The PDK used here is ASAP7 with modified .lib files: the timing, capacitance and power values were changed, while the .lef, .gds and wire RC files are unchanged. All results below are for the modified .lib, and differ from what the original PDK gives.

<file path="src/rtl/arbiter_n_to_1_rr_request.sv">
// Round-robin N-to-1 request arbiter with bounded bursts and a registered output stage.
// A grant holds for up to MAX_BURST accepted beats or until the owner drops its request.
module arbiter_n_to_1_rr_request #(
  parameter int unsigned NUM_MEMORY_REQUESTOR = 4,
  parameter int unsigned DATA_WIDTH           = 64,
  parameter int unsigned MAX_BURST            = 4
) (
  input  logic                                       ap_clk,
  input  logic                                       areset,
  input  logic [NUM_MEMORY_REQUESTOR-1:0]            req_valid,
  input  logic [NUM_MEMORY_REQUESTOR*DATA_WIDTH-1:0] req_payload,
  output logic [NUM_MEMORY_REQUESTOR-1:0]            req_ready,
  output logic                                       out_valid,
  output logic [DATA_WIDTH-1:0]                      out_payload,
  output logic [NUM_MEMORY_REQUESTOR-1:0]            out_grant_id,
  input  logic                                       out_ready,
  output logic                                       busy
);

  localparam int unsigned N     = NUM_MEMORY_REQUESTOR;
  localparam int unsigned IDX_W = $clog2(N);
  localparam logic [7:0]  LAST_BEAT = 8'(MAX_BURST - 1);

  typedef enum logic {IDLE = 1'b0, GRANT = 1'b1} state_e;

  state_e                  state_q, state_d;
  logic [IDX_W-1:0]        rr_ptr_q, rr_ptr_d;
  logic [N-1:0]            grant_q, grant_d;
  logic [7:0]              beat_cnt_q, beat_cnt_d;
  logic                    out_valid_q, out_valid_d;
  logic [DATA_WIDTH-1:0]   out_payload_q, out_payload_d;
  logic [N-1:0]            out_grant_id_q, out_grant_id_d;

  logic                    out_free;
  logic                    accept;
  logic                    owner_valid;
  logic [IDX_W-1:0]        g_idx;
  logic [IDX_W-1:0]        next_ptr;
  logic                    pick_found;
  logic [IDX_W-1:0]        pick_idx;

  assign out_free    = !out_valid_q || out_ready;
  assign req_ready   = (state_q == GRANT && out_free) ? grant_q : '0;
  assign accept      = |(req_valid & req_ready);
  assign owner_valid = |(req_valid & grant_q);
  assign next_ptr    = (g_idx == IDX_W'(N - 1)) ? '0 : g_idx + IDX_W'(1);

  assign out_valid    = out_valid_q;
  assign out_payload  = out_payload_q;
  assign out_grant_id = out_grant_id_q;
  assign busy         = (state_q == GRANT) || out_valid_q;

  // Index of the current one-hot grant.
  always_comb begin
    g_idx = '0;
    for (int unsigned k = 0; k < N; k++) begin
      if (grant_q[k]) g_idx = IDX_W'(k);
    end
  end

  // First valid requester at or above rr_ptr, wrapping at N.
  always_comb begin
    int unsigned cand;
    cand       = 0;
    pick_found = 1'b0;
    pick_idx   = '0;
    for (int unsigned k = 0; k < N; k++) begin
      cand = 32'(rr_ptr_q) + k;
      if (cand >= N) cand = cand - N;
      if (!pick_found && req_valid[IDX_W'(cand)]) begin
        pick_found = 1'b1;
        pick_idx   = IDX_W'(cand);
      end
    end
  end

  always_comb begin
    state_d        = state_q;
    rr_ptr_d       = rr_ptr_q;
    grant_d        = grant_q;
    beat_cnt_d     = beat_cnt_q;
    out_valid_d    = out_valid_q;
    out_payload_d  = out_payload_q;
    out_grant_id_d = out_grant_id_q;

    if (accept) begin
      out_valid_d    = 1'b1;
      out_payload_d  = req_payload[32'(g_idx) * DATA_WIDTH +: DATA_WIDTH];
      out_grant_id_d = grant_q;
    end else if (out_ready) begin
      out_valid_d = 1'b0;
    end

    if (state_q == IDLE) begin
      if (pick_found) begin
        state_d    = GRANT;
        grant_d    = N'(1) << pick_idx;
        beat_cnt_d = '0;
      end
    end else begin
      // Release on owner drop or on the last beat of the burst; a stall holds everything.
      if (!owner_valid || (accept && beat_cnt_q == LAST_BEAT)) begin
        state_d  = IDLE;
        rr_ptr_d = next_ptr;
        grant_d  = '0;
      end
      if (accept) beat_cnt_d = beat_cnt_q + 8'd1;
    end
  end

  always_ff @(posedge ap_clk or posedge areset) begin
    if (areset) begin
      state_q        <= IDLE;
      rr_ptr_q       <= '0;
      grant_q        <= '0;
      beat_cnt_q     <= '0;
      out_valid_q    <= 1'b0;
      out_payload_q  <= '0;
      out_grant_id_q <= '0;
    end else begin
      state_q        <= state_d;
      rr_ptr_q       <= rr_ptr_d;
      grant_q        <= grant_d;
      beat_cnt_q     <= beat_cnt_d;
      out_valid_q    <= out_valid_d;
      out_payload_q  <= out_payload_d;
      out_grant_id_q <= out_grant_id_d;
    end
  end

endmodule

</file>
<file path="config.mk">
export PLATFORM = asap7
export DESIGN_NAME = arbiter_n_to_1_rr_request
export DESIGN_NICKNAME = d
export VERILOG_FILES = /design/src/rtl/arbiter_n_to_1_rr_request.sv
export SDC_FILE = /design/constraint.sdc
export NUM_CORES = 1
export LEC_CHECK = 0
export ABC_CLOCK_PERIOD_IN_PS = 270
export BUFFER_PORTS_ARGS = -buffer_cell BUFx2_ASAP7_75t_R
export CAP_MARGIN = 20
export CORE_MARGIN = 1
export CORE_UTILIZATION = 44
export CORNER = TC
export CTS_CLUSTER_DIAMETER = 20
export DETAILED_ROUTE_END_ITERATION = 8
export PLACE_DENSITY = 0.8
export RECOVER_POWER = 100
export SLEW_MARGIN = 30
export SYNTH_ARGS = -nofsm -noshare
export SYNTH_HDL_FRONTEND = slang
export SYNTH_SLANG_ARGS = --single-unit
export TC_NLDM_LIB_FILES = /design/modified/asap7sc7p5t_AO_RVT_TT_nldm_211120.lib /design/modified/asap7sc7p5t_INVBUF_RVT_TT_nldm_220122.lib /design/modified/asap7sc7p5t_OA_RVT_TT_nldm_211120.lib /design/modified/asap7sc7p5t_SIMPLE_RVT_TT_nldm_211120.lib /design/modified/asap7sc7p5t_SEQ_RVT_TT_nldm_220123.lib
</file>
<file path="constraint.sdc">
# times in ps, capacitances in fF
create_clock -name ap_clk -period 270 [get_ports ap_clk]
set_input_delay 54 -clock ap_clk [delete_from_list [all_inputs] [get_ports ap_clk]]
set_output_delay 54 -clock ap_clk [all_outputs]
set_load 0.5 [all_outputs]
</file>
<file path="asap7_excerpts/config.mk">
# From asap7/config.mk (excerpt)
# The design's config.mk overrides what is set with ?=.
export DONT_USE_CELLS          = *x1p*_ASAP7* *xp*_ASAP7*
export DONT_USE_CELLS          += SDF* ICG*
export MIN_ROUTING_LAYER       ?= M2
export MIN_CLK_ROUTING_LAYER   ?= M4
export MAX_ROUTING_LAYER       ?= M7
</file>
<file path="asap7_excerpts/tech.lef">
# From asap7/lef/asap7_tech_1x_201209.lef (excerpt)
LAYER M1
  TYPE ROUTING ;
  DIRECTION VERTICAL ;
  PITCH 0.036 ;
  WIDTH 0.018 ;
END M1
LAYER M2
  TYPE ROUTING ;
  DIRECTION HORIZONTAL ;
  WIDTH 0.018 ;
  PITCH 0.045 0.036 ;
END M2
LAYER M3
  TYPE ROUTING ;
  DIRECTION VERTICAL ;
  PITCH 0.036 ;
  WIDTH 0.018 ;
END M3
LAYER M4
  TYPE ROUTING ;
  DIRECTION HORIZONTAL ;
  PITCH 0.048 ;
  WIDTH 0.024 ;
END M4
LAYER M5
  TYPE ROUTING ;
  DIRECTION VERTICAL ;
  PITCH 0.048 ;
  WIDTH 0.024 ;
END M5
LAYER M6
  TYPE ROUTING ;
  DIRECTION HORIZONTAL ;
  PITCH 0.064 ;
  WIDTH 0.032 ;
END M6
LAYER M7
  TYPE ROUTING ;
  DIRECTION VERTICAL ;
  PITCH 0.064 ;
  WIDTH 0.032 ;
  TYPE ROUTING ;
  DIRECTION VERTICAL ;
END M7
# From asap7/lef/asap7sc7p5t_28_R_1x_220121a.lef (excerpt)
SITE asap7sc7p5t
  CLASS CORE ;
  SIZE 0.054 BY 0.270 ;
END asap7sc7p5t
</file>
<file path="asap7_excerpts/setRC.tcl">
# From asap7/setRC.tcl (excerpt)
# Resistance in kohm and capacitance in fF, per um of wire. Final timing uses extracted values instead.
set_layer_rc -layer M2 -resistance 4.62311E-02 -capacitance 1.84542E-01
set_layer_rc -layer M3 -resistance 3.63251E-02 -capacitance 1.53955E-01
set_layer_rc -layer M4 -resistance 2.03083E-02 -capacitance 1.89434E-01
set_layer_rc -layer M5 -resistance 1.93005E-02 -capacitance 1.71593E-01
set_layer_rc -layer M6 -resistance 1.18619E-02 -capacitance 1.76146E-01
set_layer_rc -layer M7 -resistance 1.25311E-02 -capacitance 1.47030E-01
set_wire_rc -signal -resistance 3.23151E-02 -capacitance 1.73323E-01
set_wire_rc -clock -resistance 5.13971E-02 -capacitance 1.44549E-01
</file>
<file path="asap7_excerpts/modified/cells.lib">
/* modified .lib: these are not the original PDK's values */
/* Excerpt of the modified library that the flow read. Cells: for some kinds of gate, the type with
   the most instances after synthesis of the first run. It also covers part of the worst setup path
   after layout of the first run. Delay tables are given for some arcs of that path, cut to the rows
   and columns near its slews and loads. The other tables are samples, cut to their first index
   points. All files have the units and conditions of the first. Other cells, attributes and tables
   are omitted. */
/* /design/modified/asap7sc7p5t_AO_RVT_TT_nldm_211120.lib (modified) */
library (asap7sc7p5t_AO_RVT_TT_nldm_211120) {
  delay_model : table_lookup;
  capacitive_load_unit (1,ff);
  leakage_power_unit : "1pW";
  time_unit : "1ps";
  voltage_unit : "1V";
  nom_voltage : 0.7;
  lu_table_template (delay_template_7x7_x1) {
    variable_1 : input_net_transition;
    variable_2 : total_output_net_capacitance;
  }
  cell (AO21x1_ASAP7_75t_R) {
    area : 0.08748;
    leakage_power () {
      value : 154.093;
    }
    pin (Y) {
      direction : output;
      function : "(A1 * A2) + (B)";
      timing () {
        related_pin : "A1";
        timing_sense : positive_unate;
        timing_type : combinational;
        cell_rise (delay_template_7x7_x1) {
          index_1 ("5, 10, 20");
          index_2 ("0.72, 1.44, 2.88");
          values ( \
            "22.7185, 27.1775, 35.2801", \
            "24.228, 28.6849, 36.7801", \
            "27.0009, 31.4626, 39.5742" \
          );
        }
      }
    }
    pin (A1) {
      direction : input;
      capacitance : 0.572706;
      rise_capacitance : 0.572706;
      fall_capacitance : 0.563903;
    }
    pin (A2) {
      direction : input;
      capacitance : 0.587121;
      rise_capacitance : 0.587121;
      fall_capacitance : 0.586698;
    }
    pin (B) {
      direction : input;
      capacitance : 0.587859;
      rise_capacitance : 0.581445;
      fall_capacitance : 0.587859;
    }
  }
}
/* /design/modified/asap7sc7p5t_INVBUF_RVT_TT_nldm_220122.lib (modified) */
library (asap7sc7p5t_INVBUF_RVT_TT_nldm_211120) {
  lu_table_template (delay_template_7x7_x1) {
    variable_1 : input_net_transition;
    variable_2 : total_output_net_capacitance;
  }
  cell (BUFx2_ASAP7_75t_R) {
    area : 0.0729;
    leakage_power () {
      value : 118.691;
    }
    pin (Y) {
      direction : output;
      function : "A";
    }
    pin (A) {
      direction : input;
      capacitance : 0.411395;
      rise_capacitance : 0.411395;
      fall_capacitance : 0.411357;
    }
  }
  cell (BUFx6f_ASAP7_75t_R) {
    area : 0.1458;
    pin (Y) {
      direction : output;
      function : "A";
      timing () {
        related_pin : "A";
        timing_sense : positive_unate;
        timing_type : combinational;
        cell_fall (delay_template_7x7_x1) {
          index_1 ("5, 10, 20, 40, 80");
          index_2 ("2.88, 5.76");
          values ( \
            "15.6972, 17.9233", \
            "17.5089, 19.7368", \
            "21.0478, 23.2441", \
            "27.001, 29.3063", \
            "35.2227, 37.7322" \
          );
        }
      }
    }
    pin (A) {
      direction : input;
      capacitance : 0.92621;
      rise_capacitance : 0.925301;
      fall_capacitance : 0.92621;
    }
  }
  cell (INVx1_ASAP7_75t_R) {
    area : 0.04374;
    leakage_power () {
      value : 38.3691;
    }
    pin (Y) {
      direction : output;
      function : "!A";
      timing () {
        related_pin : "A";
        timing_sense : negative_unate;
        timing_type : combinational;
        cell_rise (delay_template_7x7_x1) {
          index_1 ("5, 10");
          index_2 ("0.72, 1.44, 2.88");
          values ( \
            "6.63086, 9.4476, 14.9525", \
            "8.35139, 11.1513, 16.6204" \
          );
        }
      }
    }
    pin (A) {
      direction : input;
      capacitance : 0.626127;
      rise_capacitance : 0.626127;
      fall_capacitance : 0.625843;
    }
  }
}
/* /design/modified/asap7sc7p5t_OA_RVT_TT_nldm_211120.lib (modified) */
library (asap7sc7p5t_OA_RVT_TT_nldm_211120) {
  lu_table_template (delay_template_7x7_x1) {
    variable_1 : input_net_transition;
    variable_2 : total_output_net_capacitance;
  }
  power_lut_template (power_template_7x7_x1) {
    variable_1 : input_transition_time;
    variable_2 : total_output_net_capacitance;
  }
  cell (OA21x2_ASAP7_75t_R) {
    area : 0.10206;
    leakage_power () {
      value : 149.37;
    }
    pin (Y) {
      direction : output;
      function : "(A1 * B) + (A2 * B)";
      timing () {
        related_pin : "A1";
        timing_sense : positive_unate;
        timing_type : combinational;
        cell_rise (delay_template_7x7_x1) {
          index_1 ("5, 10");
          index_2 ("1.44, 2.88");
          values ( \
            "29.6592, 34.8449", \
            "31.7978, 36.9799" \
          );
        }
      }
      internal_power () {
        related_pin : "B";
        when : "(!A1 * A2)";
        rise_power (power_template_7x7_x1) {
          index_1 ("5, 10");
          index_2 ("1.44, 2.88, 5.76");
          values ( \
            "0.183646, 0.192521, 0.201525", \
            "0.179731, 0.188338, 0.197572" \
          );
        }
      }
    }
    pin (A1) {
      direction : input;
      capacitance : 0.560231;
      rise_capacitance : 0.552616;
      fall_capacitance : 0.560231;
    }
    pin (A2) {
      direction : input;
      capacitance : 0.59074;
      rise_capacitance : 0.589763;
      fall_capacitance : 0.59074;
    }
    pin (B) {
      direction : input;
      capacitance : 0.578381;
      rise_capacitance : 0.578381;
      fall_capacitance : 0.570762;
    }
  }
}
/* /design/modified/asap7sc7p5t_SIMPLE_RVT_TT_nldm_211120.lib (modified) */
library (asap7sc7p5t_SIMPLE_RVT_TT_nldm_211120) {
  lu_table_template (delay_template_7x7_x1) {
    variable_1 : input_net_transition;
    variable_2 : total_output_net_capacitance;
  }
  power_lut_template (power_template_7x7_x1) {
    variable_1 : input_transition_time;
    variable_2 : total_output_net_capacitance;
  }
  cell (AND2x2_ASAP7_75t_R) {
    area : 0.08748;
    leakage_power () {
      value : 211.198;
    }
    pin (Y) {
      direction : output;
      function : "(A * B)";
      internal_power () {
        related_pin : "B";
        rise_power (power_template_7x7_x1) {
          index_1 ("5, 10");
          index_2 ("1.44, 2.88");
          values ( \
            "0.208365, 0.217799", \
            "0.204341, 0.21367" \
          );
        }
      }
    }
    pin (A) {
      direction : input;
      capacitance : 0.405994;
      rise_capacitance : 0.405994;
      fall_capacitance : 0.394887;
    }
    pin (B) {
      direction : input;
      capacitance : 0.44211;
      rise_capacitance : 0.441861;
      fall_capacitance : 0.44211;
    }
  }
  cell (AND2x4_ASAP7_75t_R) {
    area : 0.1458;
    pin (Y) {
      direction : output;
      function : "(A * B)";
      timing () {
        related_pin : "B";
        timing_sense : positive_unate;
        timing_type : combinational;
        cell_fall (delay_template_7x7_x1) {
          index_1 ("5, 10");
          index_2 ("2.88, 5.76");
          values ( \
            "17.9499, 20.9212", \
            "19.554, 22.5581" \
          );
        }
      }
    }
    pin (A) {
      direction : input;
      capacitance : 0.859169;
      rise_capacitance : 0.859169;
      fall_capacitance : 0.840118;
    }
    pin (B) {
      direction : input;
      capacitance : 0.82859;
      rise_capacitance : 0.827778;
      fall_capacitance : 0.82859;
    }
  }
  cell (NAND2x1_ASAP7_75t_R) {
    area : 0.08748;
    leakage_power () {
      value : 72.076;
    }
    pin (Y) {
      direction : output;
      function : "(!A) + (!B)";
      timing () {
        related_pin : "A";
        timing_sense : negative_unate;
        timing_type : combinational;
        cell_rise (delay_template_7x7_x1) {
          index_1 ("5, 10");
          index_2 ("0.72, 1.44");
          values ( \
            "9.02808, 11.6069", \
            "10.5205, 13.184" \
          );
        }
      }
    }
    pin (A) {
      direction : input;
      capacitance : 1.0793;
      rise_capacitance : 1.0793;
      fall_capacitance : 1.03983;
    }
    pin (B) {
      direction : input;
      capacitance : 1.07946;
      rise_capacitance : 1.07784;
      fall_capacitance : 1.07946;
    }
  }
  cell (NOR2x1_ASAP7_75t_R) {
    area : 0.08748;
    leakage_power () {
      value : 60.7265;
    }
    pin (Y) {
      direction : output;
      function : "(!A * !B)";
    }
    pin (A) {
      direction : input;
      capacitance : 0.801088;
      rise_capacitance : 0.770994;
      fall_capacitance : 0.801088;
    }
    pin (B) {
      direction : input;
      capacitance : 0.813744;
      rise_capacitance : 0.813744;
      fall_capacitance : 0.811768;
    }
  }
  cell (NOR2x2_ASAP7_75t_R) {
    area : 0.1458;
    pin (Y) {
      direction : output;
      function : "(!A * !B)";
      timing () {
        related_pin : "A";
        timing_sense : negative_unate;
        timing_type : combinational;
        cell_rise (delay_template_7x7_x1) {
          index_1 ("20, 40, 80");
          index_2 ("1.44, 2.88, 5.76");
          values ( \
            "17.5683, 21.8576, 29.4591", \
            "21.7568, 26.9058, 35.8982", \
            "27.1504, 33.9647, 45.2154" \
          );
        }
      }
      timing () {
        related_pin : "B";
        timing_sense : negative_unate;
        timing_type : combinational;
        cell_fall (delay_template_7x7_x1) {
          index_1 ("10, 20, 40");
          index_2 ("1.44, 2.88");
          values ( \
            "12.1098, 15.3511", \
            "15.581, 19.7274", \
            "20.3519, 26.0588" \
          );
        }
      }
    }
    pin (A) {
      direction : input;
      capacitance : 1.54463;
      rise_capacitance : 1.49011;
      fall_capacitance : 1.54463;
    }
    pin (B) {
      direction : input;
      capacitance : 1.64066;
      rise_capacitance : 1.64066;
      fall_capacitance : 1.63482;
    }
  }
  cell (OR3x1_ASAP7_75t_R) {
    area : 0.08748;
    leakage_power () {
      value : 73.102;
    }
    pin (Y) {
      direction : output;
      function : "(A) + (B) + (C)";
      timing () {
        related_pin : "A";
        timing_sense : positive_unate;
        timing_type : combinational;
        cell_rise (delay_template_7x7_x1) {
          index_1 ("5, 10");
          index_2 ("0.72, 1.44");
          values ( \
            "9.97853, 12.2737", \
            "11.2353, 13.5262" \
          );
        }
      }
    }
    pin (A) {
      direction : input;
      capacitance : 0.514613;
      rise_capacitance : 0.514613;
      fall_capacitance : 0.512788;
    }
    pin (B) {
      direction : input;
      capacitance : 0.481164;
      rise_capacitance : 0.471316;
      fall_capacitance : 0.481164;
    }
    pin (C) {
      direction : input;
      capacitance : 0.481413;
      rise_capacitance : 0.470647;
      fall_capacitance : 0.481413;
    }
  }
  cell (TIEHIx1_ASAP7_75t_R) {
    area : 0.04374;
    leakage_power () {
      value : 0.99959;
    }
    pin (H) {
      direction : output;
      function : "1";
    }
  }
  cell (XNOR2x2_ASAP7_75t_R) {
    area : 0.16038;
    leakage_power () {
      value : 354.805;
    }
    pin (Y) {
      direction : output;
      function : "(A * B) + (!A * !B)";
      timing () {
        related_pin : "A";
        timing_sense : positive_unate;
        timing_type : combinational;
        when : "B";
        cell_rise (delay_template_7x7_x1) {
          index_1 ("5, 10");
          index_2 ("1.44, 2.88");
          values ( \
            "30.6114, 35.7775", \
            "32.2254, 37.3909" \
          );
        }
      }
    }
    pin (A) {
      direction : input;
      capacitance : 0.768397;
      rise_capacitance : 0.76503;
      fall_capacitance : 0.768397;
    }
    pin (B) {
      direction : input;
      capacitance : 0.742875;
      rise_capacitance : 0.742875;
      fall_capacitance : 0.660258;
    }
  }
}
/* /design/modified/asap7sc7p5t_SEQ_RVT_TT_nldm_220123.lib (modified) */
library (asap7sc7p5t_SEQ_RVT_TT_nldm_220123) {
  lu_table_template (delay_template_7x7) {
    variable_1 : input_net_transition;
    variable_2 : total_output_net_capacitance;
  }
  power_lut_template (passive_power_template_7x1) {
    variable_1 : input_transition_time;
  }
  cell (DFFASRHQNx1_ASAP7_75t_R) {
    area : 0.37908;
    leakage_power () {
      value : 213.531;
    }
    pin (QN) {
      direction : output;
      function : "IQN";
      timing () {
        related_pin : "CLK";
        timing_sense : non_unate;
        timing_type : rising_edge;
        cell_fall (delay_template_7x7) {
          index_1 ("10, 20, 40, 80");
          index_2 ("1.44, 2.88");
          values ( \
            "56.2664, 64.8087", \
            "59.4239, 67.9678", \
            "64.749, 73.2955", \
            "72.4741, 81.023" \
          );
        }
      }
    }
    pin (CLK) {
      direction : input;
      capacitance : 0.398093;
      rise_capacitance : 0.398093;
      fall_capacitance : 0.396543;
      internal_power () {
        when : "(!D * !RESETN * !SETN * !QN)";
        rise_power (passive_power_template_7x1) {
          index_1 ("5, 10");
          values ( \
            "0.232302, 0.229774" \
          );
        }
      }
    }
    pin (D) {
      direction : input;
      capacitance : 0.483044;
      rise_capacitance : 0.483044;
      fall_capacitance : 0.480529;
    }
    pin (RESETN) {
      direction : input;
      capacitance : 0.636219;
      rise_capacitance : 0.636219;
      fall_capacitance : 0.634099;
    }
    pin (SETN) {
      direction : input;
      capacitance : 0.928327;
      rise_capacitance : 0.926426;
      fall_capacitance : 0.928327;
    }
    ff (IQN,IQNN) {
      clear : "!SETN";
      clocked_on : "CLK";
      next_state : "!D";
      preset : "!RESETN";
    }
  }
}
</file>
The following results are with the modified .lib, not the original.
== Cells and area after synthesis of the first run, for the excerpt's cell types ==
{| class="wikitable"
|+ Cells by type
! library cell !! count !! area (um^2)
|-
| AND2x2 || 136 || 11.897
|-
| INVx1 || 88 || 3.849
|-
| DFFASRHQNx1 || 84 || 31.843
|-
| OA21x2 || 72 || 7.348
|-
| AO21x1 || 70 || 6.124
|-
| OR3x1 || 67 || 5.861
|-
| BUFx2 || 50 || 3.645
|-
| NAND2x1 || 7 || 0.612
|-
| NOR2x1 || 5 || 0.437
|-
| XNOR2x2 || 1 || 0.160
|-
| TIEHIx1 || 1 || 0.044
|-
| other types (18) || 102 || 12.845
|-
| total || 683 || 84.666
|}

== Slew, load and delay along the final worst setup path of the first run ==
With extracted wires. A load is pins plus wire; the timer also models wire resistance, so a delay can differ from the table's value at that load.

* Path type: register to output
* Launch clock arrival: 60.5 ps

{| class="wikitable"
|+ Arc by arc
! library cell !! pins !! transitions !! input wire delay (ps) !! input slew (ps) !! fanout !! load capacitance (fF) !! cell delay (ps) !! output arrival (ps)
|-
| DFFASRHQNx1 || CLK->QN || rise->fall || 0.0 || 23.1 || 2 || 2.26 || 65.0 || 125.5
|-
| NOR2x2 || A->Y || fall->rise || 0.2 || 32.3 || 2 || 2.32 || 23.0 || 148.7
|-
| NOR2x2 || B->Y || rise->fall || 0.2 || 23.8 || 2 || 1.66 || 17.1 || 166.0
|-
| BUFx6f || A->Y || fall->fall || 0.2 || 21.9 || 4 || 3.82 || 22.2 || 188.4
|-
| AND2x4 || B->Y || fall->fall || 0.3 || 9.3 || 1 || 1.17 || 17.5 || 206.2
|-
| BUFx6f || A->Y || fall->fall || 0.1 || 8.5 || 1 || 0.66 || 15.2 || 221.6
|}

* Data arrival time: 221.7 ps
* Required time: 216.0 ps
* Slack: -5.7 ps

The following results are with the modified .lib, not the original.
==> summary.md, run 1 <==
| Metric | Value |
|---|---|
| Most frequent cell after synthesis | AND2x2 |
| Int Power | 1.55 mW |
| M2 WL | 802 um |
| Most area-hungry cell type in the Yosys netlist | DFFASRHQNx1 |
| Ant diodes | 0 |
| Sequential area share after synthesis | 37.6% |
| Final ANT Viol Nets | 0 |
| Max-cap violations | 0 |
| Worst EP required | 216 ps |
| Register share of total power | 24.7% |
| Final WS setup | -5.65 ps |
| WL/cell | 2.12 um |
| Die W | 15.9 um |
| H-tree Lvls | 3 |
| DR DRC count | 0 |
| Core area | 190 um2 |
| Xor and xnor fraction of the mapped netlist area | 0.189% |
| CTS tree | built |
| Die H | 15.9 um |
| Synth cell types | 29 |
| Logic pwr share | 67.8% |
| Vias in the first global route | 7732 |
| M3 WL | 1140 um |
| Final setup violation count | 4 |
| Power Dens Cells | 20100 mW/mm2 |
| Clock power frac | 7.5% |
| Cells along the critical path | NOR2x2 > NOR2x2 > BUFx6f > AND2x4 > BUFx6f |
| Avg Inst Size Synth | 0.124 um2 |
| Critical-path top delay cell | DFFASRHQNx1 |
| Sw Ratio | 35.6% |
| FILL cells | 1096 |
| Area Growth Syn to Fin | 41.6% |
| Unrepaired setup endpoints after global routing | true |
| M4 GRT Util | 3.30% |
| Worst slew pin tran | 196 ps |
| Clock Latency Late Sink | 60 ps |
| Failing checks | negative setup slack |
| Pleak | 91.0 nW |
| Placer Congestion | 0.592 |
| Adder-Cell Fraction of Synth Area | 0% |
| Async set or reset register ratio after synthesis | 100% |
| GRT Util Overall | 12.2% |
| Clock Skews | 3.94 ps |
| Row count | 51 |
| Clock Path Buffers | 2 |
| Dpl hpwl | 2030 um |
| Cell count after synthesis | 683 |
| Total gr overflow | 0 |
| Status | finished, violations left |
| M2 Track Usage GR | 26.8% |
| Max transition margin | 38.9% |
| GR Util M3 | 22.8% |
| Io pins | 337 |
| Most Crowded Layer GR | M2 |
| Largest family of logic cells by synthesized area | compound AO/OA/AOI/OAI gates |
| Crit path time final | 276 ps |
| Port-buffer cells | 336 |
| CP max FO | 4 |
| Psw | 0.859 mW |
| Top-area cell type share of the netlist area | 37.6% |
| Yosys Warn Count | 1 |
| WL M4 | 330 um |
| Drt first pass iters | 4 |
| Complex-gate fraction of the synthesized area | 29.4% |
| First-pass GRT wire length | 3850 um |
| Simple-gate share of the synthesized area | 23.8% |
| Critical Path Start | out_valid |
| Root buf cell | BUFx4 |
| CTS sink cnt | 84 |
| Initial Utilization | 44.5% |
| Vias/cell | 6.67 |
| Via count | 8129 |
| Largest net degree at the start of global routing | 69 |
| Final Hold Viols | 0 |
| Mapped cell area | 84.7 um2 |
| Die ar. | 252 um2 |
| R2r startpoint | out_valid |
| CP max stage delay | 65 ps |
| Fin crit share | 102% |
| Worst setup SP type | flop |
| Num CTS Buffers | 9 |
| Crit. End Element | output port |
| Synth Flop Type | DFFASRHQNx1 |
| Total power | 2.41 mW |
| Clk pin slew, worst setup/hold paths | 24 ps |
| Kind of critical path | reg2out |
| Critical path arrival | 222 ps |
| Layout cell share with drive strength beyond 1 | 56.1% |
| Final wirelength | 2580 um |
| VDD IR max | 6.01 mV |
| Iter 0 DRT Violations | 167 |
| Synth top area cells | DFFASRHQNx1, AND2x2, AO22x1 |
| Flops & latches, synth | 84 |
| Final Max Slew Viols | 0 |
| Max Freq | 3630 MHz |
| Nets | 1376 |
| Worst hold-check path type | in2async |
| Post-placement setup slack | -3.28 ps |
| Synth cell count leaders | AND2x2, INVx1, DFFASRHQNx1, OA21x2, AO21x1 |
-- metal layers --
layer / up-vias / part of all wire, %
M1: 3086 / -
M5: 0 / 12
M2: 4054 / 31
M3: 701 / 44
M4: 288 / 13
M7: - / 0
M6: 0 / 0
-- worst max-delay path, delay by kind of cell (launching register included) --
family	cells	cell delay, ps
flops	1	65
buf+inv	2	37
simple gates	3	58
-- flip-flops by register name, indices dropped and copies added, names as in the netlist --
signal,cells
out_grant_id,4
grant_q,4
out_valid,1
out_payload,64
state_q,1
rr_ptr_q,2
beat_cnt_q,8
-- power groups by stage --
stage	Combinational, mW	Clock [mW]	Sequential [mW]
finish	1.64	0.181	0.596
global route	1.71	0.195	0.604
CTS	1.60	0.183	0.597
detailed placement	1.57	0	0.607
global placement	1.56	0	0.602
floorplan	1.18	0	0.599
-- cells by family after synthesis --
logic type,Yosys count
DFF,84
AOI/OAI and AO/OA,228
buffers and inverters,140
xor gates and xnor gates,1
other,1
and+or+nand+nor,229
-- layout make-up --
| type | instances | area [um2] | area share [%] |
|---|---|---|---|
| multi-input combinational | 458 | 45.5 | 37.9 |
| sequential | 84 | 31.8 | 26.6 |
| timing repair buffer | 387 | 30.6 | 25.5 |
| inverter | 89 | 3.94 | 3.28 |
| tie | 84 | 3.67 | 3.06 |
| tap | 102 | 2.97 | 2.48 |
| clock buffer | 11 | 1.11 | 0.924 |
| clock inverter | 4 | 0.292 | 0.243 |
-- path summary, 6_finish.rpt --
kind | slack [ps] | endpoint | cells past startpoint
max in group asynchronous | 175 | out_payload[21] | 3
worst max-delay path | -6 | req_ready[3] | 5
worst min-delay path | 35 | out_payload[32] | 3
min in group ap_clk | 39 | out_valid | 4
worst max register to register | 0.6 | beat_cnt_q[4] | 6
worst min register to register | 73 | rr_ptr_q[0] | 1
-- layout by cell type (no fill, tap or decap), types with 2 or more instances in the layout --
cell,synthesis,layout
OR2x2,3,3
DFFASRHQNx1,84,84
NAND2x1,7,7
INVx1,88,86
AO22x1,64,64
BUFx4,0,9
OA211x2,4,4
AO21x1,70,70
BUFx6f,0,24
INVx2,1,4
INVx3,0,2
AOI21x1,2,2
NOR2x1,5,3
BUFx2,50,335
OAI21x1,3,3
AO32x1,4,4
AO22x2,2,2
BUFx3,1,25
NOR2x2,0,2
AO221x1,3,3
OA21x2,72,72
BUFx4f,0,4
AND3x1,6,6
OR4x1,3,3
AND2x4,0,4
TIEHIx1,1,84
OR3x1,67,67
AND2x2,136,132
-- metrics by stage --
| stage | hold slack (ps) | TNS, ps | area, um2 | instances | util (%) |
|---|---|---|---|---|---|
| finish | 35.1 | -21.2 | 120 | 1219 | 63.0 |
| global placement | 71.4 | 0 | 117 | 1194 | 61.3 |
| global route | 35.5 | -90.0 | 120 | 1219 | 63.0 |
| CTS | 10.7 | -30.8 | 119 | 1212 | 62.5 |
| floorplan | 66.6 | -498 | 88.5 | 766 | - |
| detailed placement | 72.5 | -3.28 | 117 | 1194 | 61.3 |
-- timing repair --
action | 4_1_cts | 5_1_grt
endpoints found under the setup margin | 5 | 73
pin swaps | 2 | 9
setup buffers | 3 | 9
cloned | 0 | 0
resized for setup | 19 | 8
hold buffers | 0 | 0
(Power assumes the default switching activity.)
==> run 2, diff against run 1 <==
Settings changed: ABC_CLOCK_PERIOD_IN_PS 270 to 285, CORE_UTILIZATION 44 to 48, PLACE_DENSITY 0.8 to 0.83.
Clock period 270 ps to 285 ps, I/O delays scaled along.
The following results are with the modified .lib, not the original.
==> run 2 against run 1 <==
Compared with the run above:
- the flow still finishes with violations (negative setup slack)
- clock power fell by 11%
- sequential cell count stayed put
- hold slack got worse by 7.3 ps
- critical path type is now reg2reg
- largest power group unchanged
- final cell count shrank 2.1%
- via count decreased by 0.11%
- register-to-register slack got worse by 5 ps
- non-clock buffer count shrank 18
- first-iteration DRC count up 9.0%
- routed wire length down 0.89%
- count of clock-buffer cells in the layout stayed put
==> summary.md, run 2 (same netlist as run 1, synthesis figures left out) <==
| Metric | Value |
|---|---|
| Logic pwr share | 67.3% |
| FILL cells | 1001 |
| Num CTS Buffers | 9 |
| CP max FO | 65 |
| CTS tree | built |
| Dpl hpwl | 2010 um |
| Critical path arrival | 344 ps |
| Total power | 2.22 mW |
| Max-cap violations | 0 |
| Fin crit share | 101% |
| CTS Hold Bufs | 0 |
| Vias in the first global route | 7866 |
| First-pass GRT wire length | 3840 um |
| Final setup violation count | 6 |
| FF-to-FF path depth | 6 |
| Final wirelength | 2560 um |
| Placed inst area | 115 um2 |
| Int Power | 1.43 mW |
| Kind of critical path | reg2reg |
| Port-buffer cells | 336 |
| M2 WL | 783 um |
| Die ar. | 234 um2 |
| Sw Ratio | 35.7% |
| Final ANT Viol Nets | 0 |
| Clock Latency Late Sink | 61 ps |
| Worst slew pin tran | 148 ps |
| Final Hold Viols | 0 |
| Reg2reg end | out_payload[25] |
| Crit. End Element | flop |
| Worst EP required | 340 ps |
| Root buf cell | BUFx4 |
| Register share of total power | 25.5% |
| Worst setup SP type | flop |
| Clock Path Buffers | 2 |
| Nets | 1358 |
| DR DRC count | 0 |
| Psw | 0.792 mW |
| Post-placement setup slack | 7.79 ps |
| Io pins | 337 |
| CTS sink cnt | 84 |
| WL/cell | 2.14 um |
| Final Max Slew Viols | 0 |
| Non-Filler Instances | 1194 |
| WL M4 | 353 um |
| Pleak | 86.9 nW |
| Hold Worst Slack | 27.9 ps |
| Total gr overflow | 0 |
| Initial Utilization | 49.4% |
| TNS Setup | -10.9 ps |
| Iter 0 DRT Violations | 182 |
| Vias/cell | 6.80 |
| GRT Util Overall | 13.1% |
| Max reg flops | 64 |
| Highest Signal Layer | M5 |
| H-tree Lvls | 3 |
| R2r startpoint | grant_q[1] |
| Fin area | 117 um2 |
| Max Freq | 3460 MHz |
| Final WS setup | -3.97 ps |
| Worst hold-check path type | in2async |
| Drt first pass iters | 3 |
| Unrepaired setup endpoints after global routing | true |
| Row count | 48 |
| Clk pin slew, worst setup/hold paths | 22 ps |
| Placer Congestion | 0.587 |
| Power Dens Cells | 18900 mW/mm2 |
| Failing checks | negative setup slack |
| Most common cell after layout, fill and taps aside | BUFx2 |
| Worst R2R Setup Slack | -4 ps |
| Final core utilization | 68.5% |
| Status | finished, violations left |
| Ant diodes | 0 |
| Max transition margin | 53.8% |
| Layout cell share with drive strength beyond 1 | 55.4% |
| Largest net degree at the start of global routing | 69 |
| M3 WL | 1110 um |
| Die W | 15.3 um |
| Clock power frac | 7.3% |
| Die H | 15.3 um |
| Via count | 8120 |
| Clock Skews | 3.20 ps |
| Core area | 171 um2 |
| VDD IR max | 5.33 mV |
| Dpl cells | 1174 |
| Area Growth Syn to Fin | 38.7% |
| Crit path time final | 289 ps |
| Most frequent cells in the layout | BUFx2, AND2x2, INVx1 |
run 2: cell type report:
cell class                 instances  area, um2  share of cell area, %
multi-input combinational        458       45.3                   38.5
tie                               84       3.67                   3.13
clock inverter                     3      0.175                  0.149
tap                               96       2.80                   2.38
inverter                          89       3.94                   3.35
clock buffer                      11       1.11                  0.944
sequential                        84       31.8                   27.1
timing repair buffer             369       28.6                   24.4
run 2: power by group through the flow:
stage	combinational (mW)	sequential [mW]	clock, mW
floorplan	1.12	0.567	0
global placement	1.45	0.571	0
detailed placement	1.46	0.574	0
CTS	1.47	0.566	0.163
global route	1.57	0.573	0.175
finish	1.49	0.565	0.161
run 2: what timing repair did:
item                       in CTS  in global routing
resized for setup               7                  8
pin swaps                       1                  2
setup buffers                   2                  4
setup endpoints to repair       4                 57
cloned                          0                  1
run 2: critical path, stage by stage (launching register included):
cell	delay [ps]
DFFASRHQNx1	65
BUFx6f	32
AND2x2	49
AO21x1	30
AND2x2	20
OR3x1	23
OA21x2	24
run 2: per-layer routing:
layer	vias up	GRT usage, %
M4	272	4.95
M7	-	0
M6	0	0
M5	0	8.17
M1	3049	-
M3	671	24.5
M2	4128	27.6
run 2: how the worst max path moves through the flow:
| stage | startpoint | end | slack (ps) | cells after the start |
|---|---|---|---|---|
| final | grant_q[1] | out_payload[25] | -4 | 6 |
| after global routing | grant_q[1] | req_ready[1] | -3 | 4 |
| after CTS | out_valid | out_payload[39] | 4 | 7 |
| after detailed placement | req_valid[3] | out_payload[58] | 8 | 7 |
| after global placement | req_valid[1] | beat_cnt_q[4] | 12 | 6 |
| after floorplan | grant_q[3] | beat_cnt_q[7] | 0.2 | 6 |
==> run 3, diff against run 2 <==
Settings changed: CELL_PAD_IN_SITES_DETAIL_PLACEMENT set to 0, CELL_PAD_IN_SITES_GLOBAL_PLACEMENT set to 2, CORE_UTILIZATION 48 to 28, PLACE_DENSITY 0.83 to unset, PLACE_DENSITY_LB_ADDON set to 0.1, SETUP_SLACK_MARGIN set to 5.0.
The following results are with the modified .lib, not the original.
==> run 3 against run 2 <==
Compared with the run above:
- the run still ends with negative setup slack unresolved
- clock skew rose by 1.3 ps
- die area rose by 61%
- design area is 3.6% higher
- sequential cell count unchanged
- sequential power barely moved
- combinational power grew 5%
- power up 6.4%
- maximum frequency fell by 13%
- hold slack worse by 1.2 ps
- critical path depth up 1
- largest cell class unchanged
- largest power group unchanged
- highest routed layer unchanged
==> summary.md, run 3 (same netlist as run 1, synthesis figures left out) <==
| Metric | Value |
|---|---|
| Status | finished, violations left |
| Failing checks | negative setup slack |
| VDD IR max | 4.30 mV |
| Row count | 64 |
| Via count | 8059 |
| Most frequent cells in the layout | BUFx2, AND2x2, INVx1 |
| Psw | 0.830 mW |
| DR DRC count | 0 |
| Initial Utilization | 28.3% |
| Unrepaired setup endpoints after global routing | true |
| Root buf cell | BUFx4 |
| Critical path arrival | 387 ps |
| Most common cell after layout, fill and taps aside | BUFx2 |
| Final Max Slew Viols | 0 |
| Final setup violation count | 53 |
| Largest net degree at the start of global routing | 69 |
| Drt first pass iters | 4 |
| Crit. End Element | flop |
| First-pass GRT wire length | 4270 um |
| Num CTS Buffers | 9 |
| Critical Path Start | grant_q[1] |
| Layout cell share with drive strength beyond 1 | 56.1% |
| Int Power | 1.53 mW |
| Die H | 19.4 um |
| Total power | 2.36 mW |
| Register share of total power | 23.8% |
| Kind of critical path | reg2reg |
| Ant diodes | 0 |
| Area Growth Syn to Fin | 43.7% |
| Die ar. | 376 um2 |
| Fin crit share | 116% |
| Worst slew pin tran | 221 ps |
| Port-buffer cells | 336 |
| Total gr overflow | 0 |
| Vias/cell | 6.48 |
| Core area | 300 um2 |
| WL/cell | 2.31 um |
| Final ANT Viol Nets | 0 |
| Logic pwr share | 66.2% |
| Power Dens Cells | 19400 mW/mm2 |
| Crit path time final | 331 ps |
| CTS sink cnt | 84 |
| Die W | 19.4 um |
| Placer Congestion | 0.554 |
| R2r startpoint | grant_q[1] |
| Worst setup SP type | flop |
| Final Hold Viols | 0 |
| H-tree Lvls | 3 |
| Sw Ratio | 35.1% |
| Clock Latency Late Sink | 63 ps |
| Clock power frac | 10.0% |
| Io pins | 337 |
| FF-to-FF path depth | 7 |
| CP max FO | 65 |
| Final WS setup | -45.5 ps |
| Clock Path Buffers | 2 |
| Clk pin slew, worst setup/hold paths | 26 ps |
| Worst EP required | 341 ps |
| Vias in the first global route | 7653 |
| Pleak | 92.6 nW |
| Max transition margin | 31.1% |
| Max reg flops | 64 |
| Worst hold-check path type | in2async |
| FILL cells | 1779 |
| Iter 0 DRT Violations | 90 |
| Nets | 1374 |
| Max Freq | 3030 MHz |
| GRT Util Overall | 9.09% |
| Clock Skews | 4.45 ps |
| Max-cap violations | 0 |
| Dpl hpwl | 2190 um |
| Final wirelength | 2870 um |
| Hold Worst Slack | 26.7 ps |
| CTS tree | built |
run 3: cell types whose count changed in the layout (fill, tap and decap cells not counted), sizes merged:
cell,previous run,this run
INV,92,93
BUF,380,397
run 3: layout make-up:
type | count | area [um2] | area share, %
inverters | 89 | 3.94 | 3.24
well taps | 128 | 3.73 | 3.07
clock buffers | 12 | 1.91 | 1.57
repair buffers | 385 | 30.4 | 25.0
clock inverters | 4 | 0.277 | 0.228
tie cells | 84 | 3.67 | 3.02
flip-flops and latches | 84 | 31.8 | 26.2
multi-input cells | 458 | 45.8 | 37.7
run 3: final timing paths:
check,slack (ps),to
worst min-delay path,27,out_payload[51]
worst min register to register,72,rr_ptr_q[0]
max in group asynchronous,117,out_payload[63]
worst max-delay path,-46,out_payload[16]
worst max register to register,-46,out_payload[16]
min in group ap_clk,42,out_valid
run 3: timing repair:
item	in CTS	in global routing
gates resized for setup	15	17
setup buffers	4	5
cloned	0	1
pin swaps	1	10
endpoints found under the setup margin	4	59
hold buffers	1	0
hold endpoints to repair	8	0
run 3: per-layer routing:
layer  up-vias  wire [um]  share of wire [%]  track usage, %
M1        3083          -                  -               -
M2        4253       1110                 39            19.4
M3         489       1250                 44            16.9
M4         234        250                8.7            3.66
M5           0        257                8.9            4.91
M6           0          0                  0               0
M7           -          0                  0               0
run 3: metrics by stage:
stage / cell area (um2) / TNS, ps / utilization (%) / std cells / worst slack (ps)
2_1_floorplan: 88.4 / 0 / - / 766 / 1.02
3_3_place_gp: 117 / 0 / 39.1 / 1218 / 11.8
3_5_place_dp: 117 / 0 / 39.1 / 1218 / 8.30
4_1_cts: 120 / -0.0871 / 40.2 / 1239 / -0.0729
5_1_grt: 122 / -2123 / 40.6 / 1244 / -54.9
6_report: 122 / -1569 / 40.6 / 1244 / -45.5
run 3: critical path, cell delays in order, from the launching register on:
cell and delay (ps):
DFFASRHQNx1 63, BUFx3 24, BUFx10 24, AND2x4 54
AO21x1 32, AND2x2 23, OR3x1 21, OA21x2 23
run 3: power groups by stage:
stage	clock network [mW]	logic [mW]	registers, mW
after floorplan	0	1.12	0.567
after detailed placement	0	1.52	0.571
after global placement	0	1.52	0.572
after global routing	0.253	1.66	0.569
after CTS	0.242	1.55	0.562
final	0.237	1.56	0.562
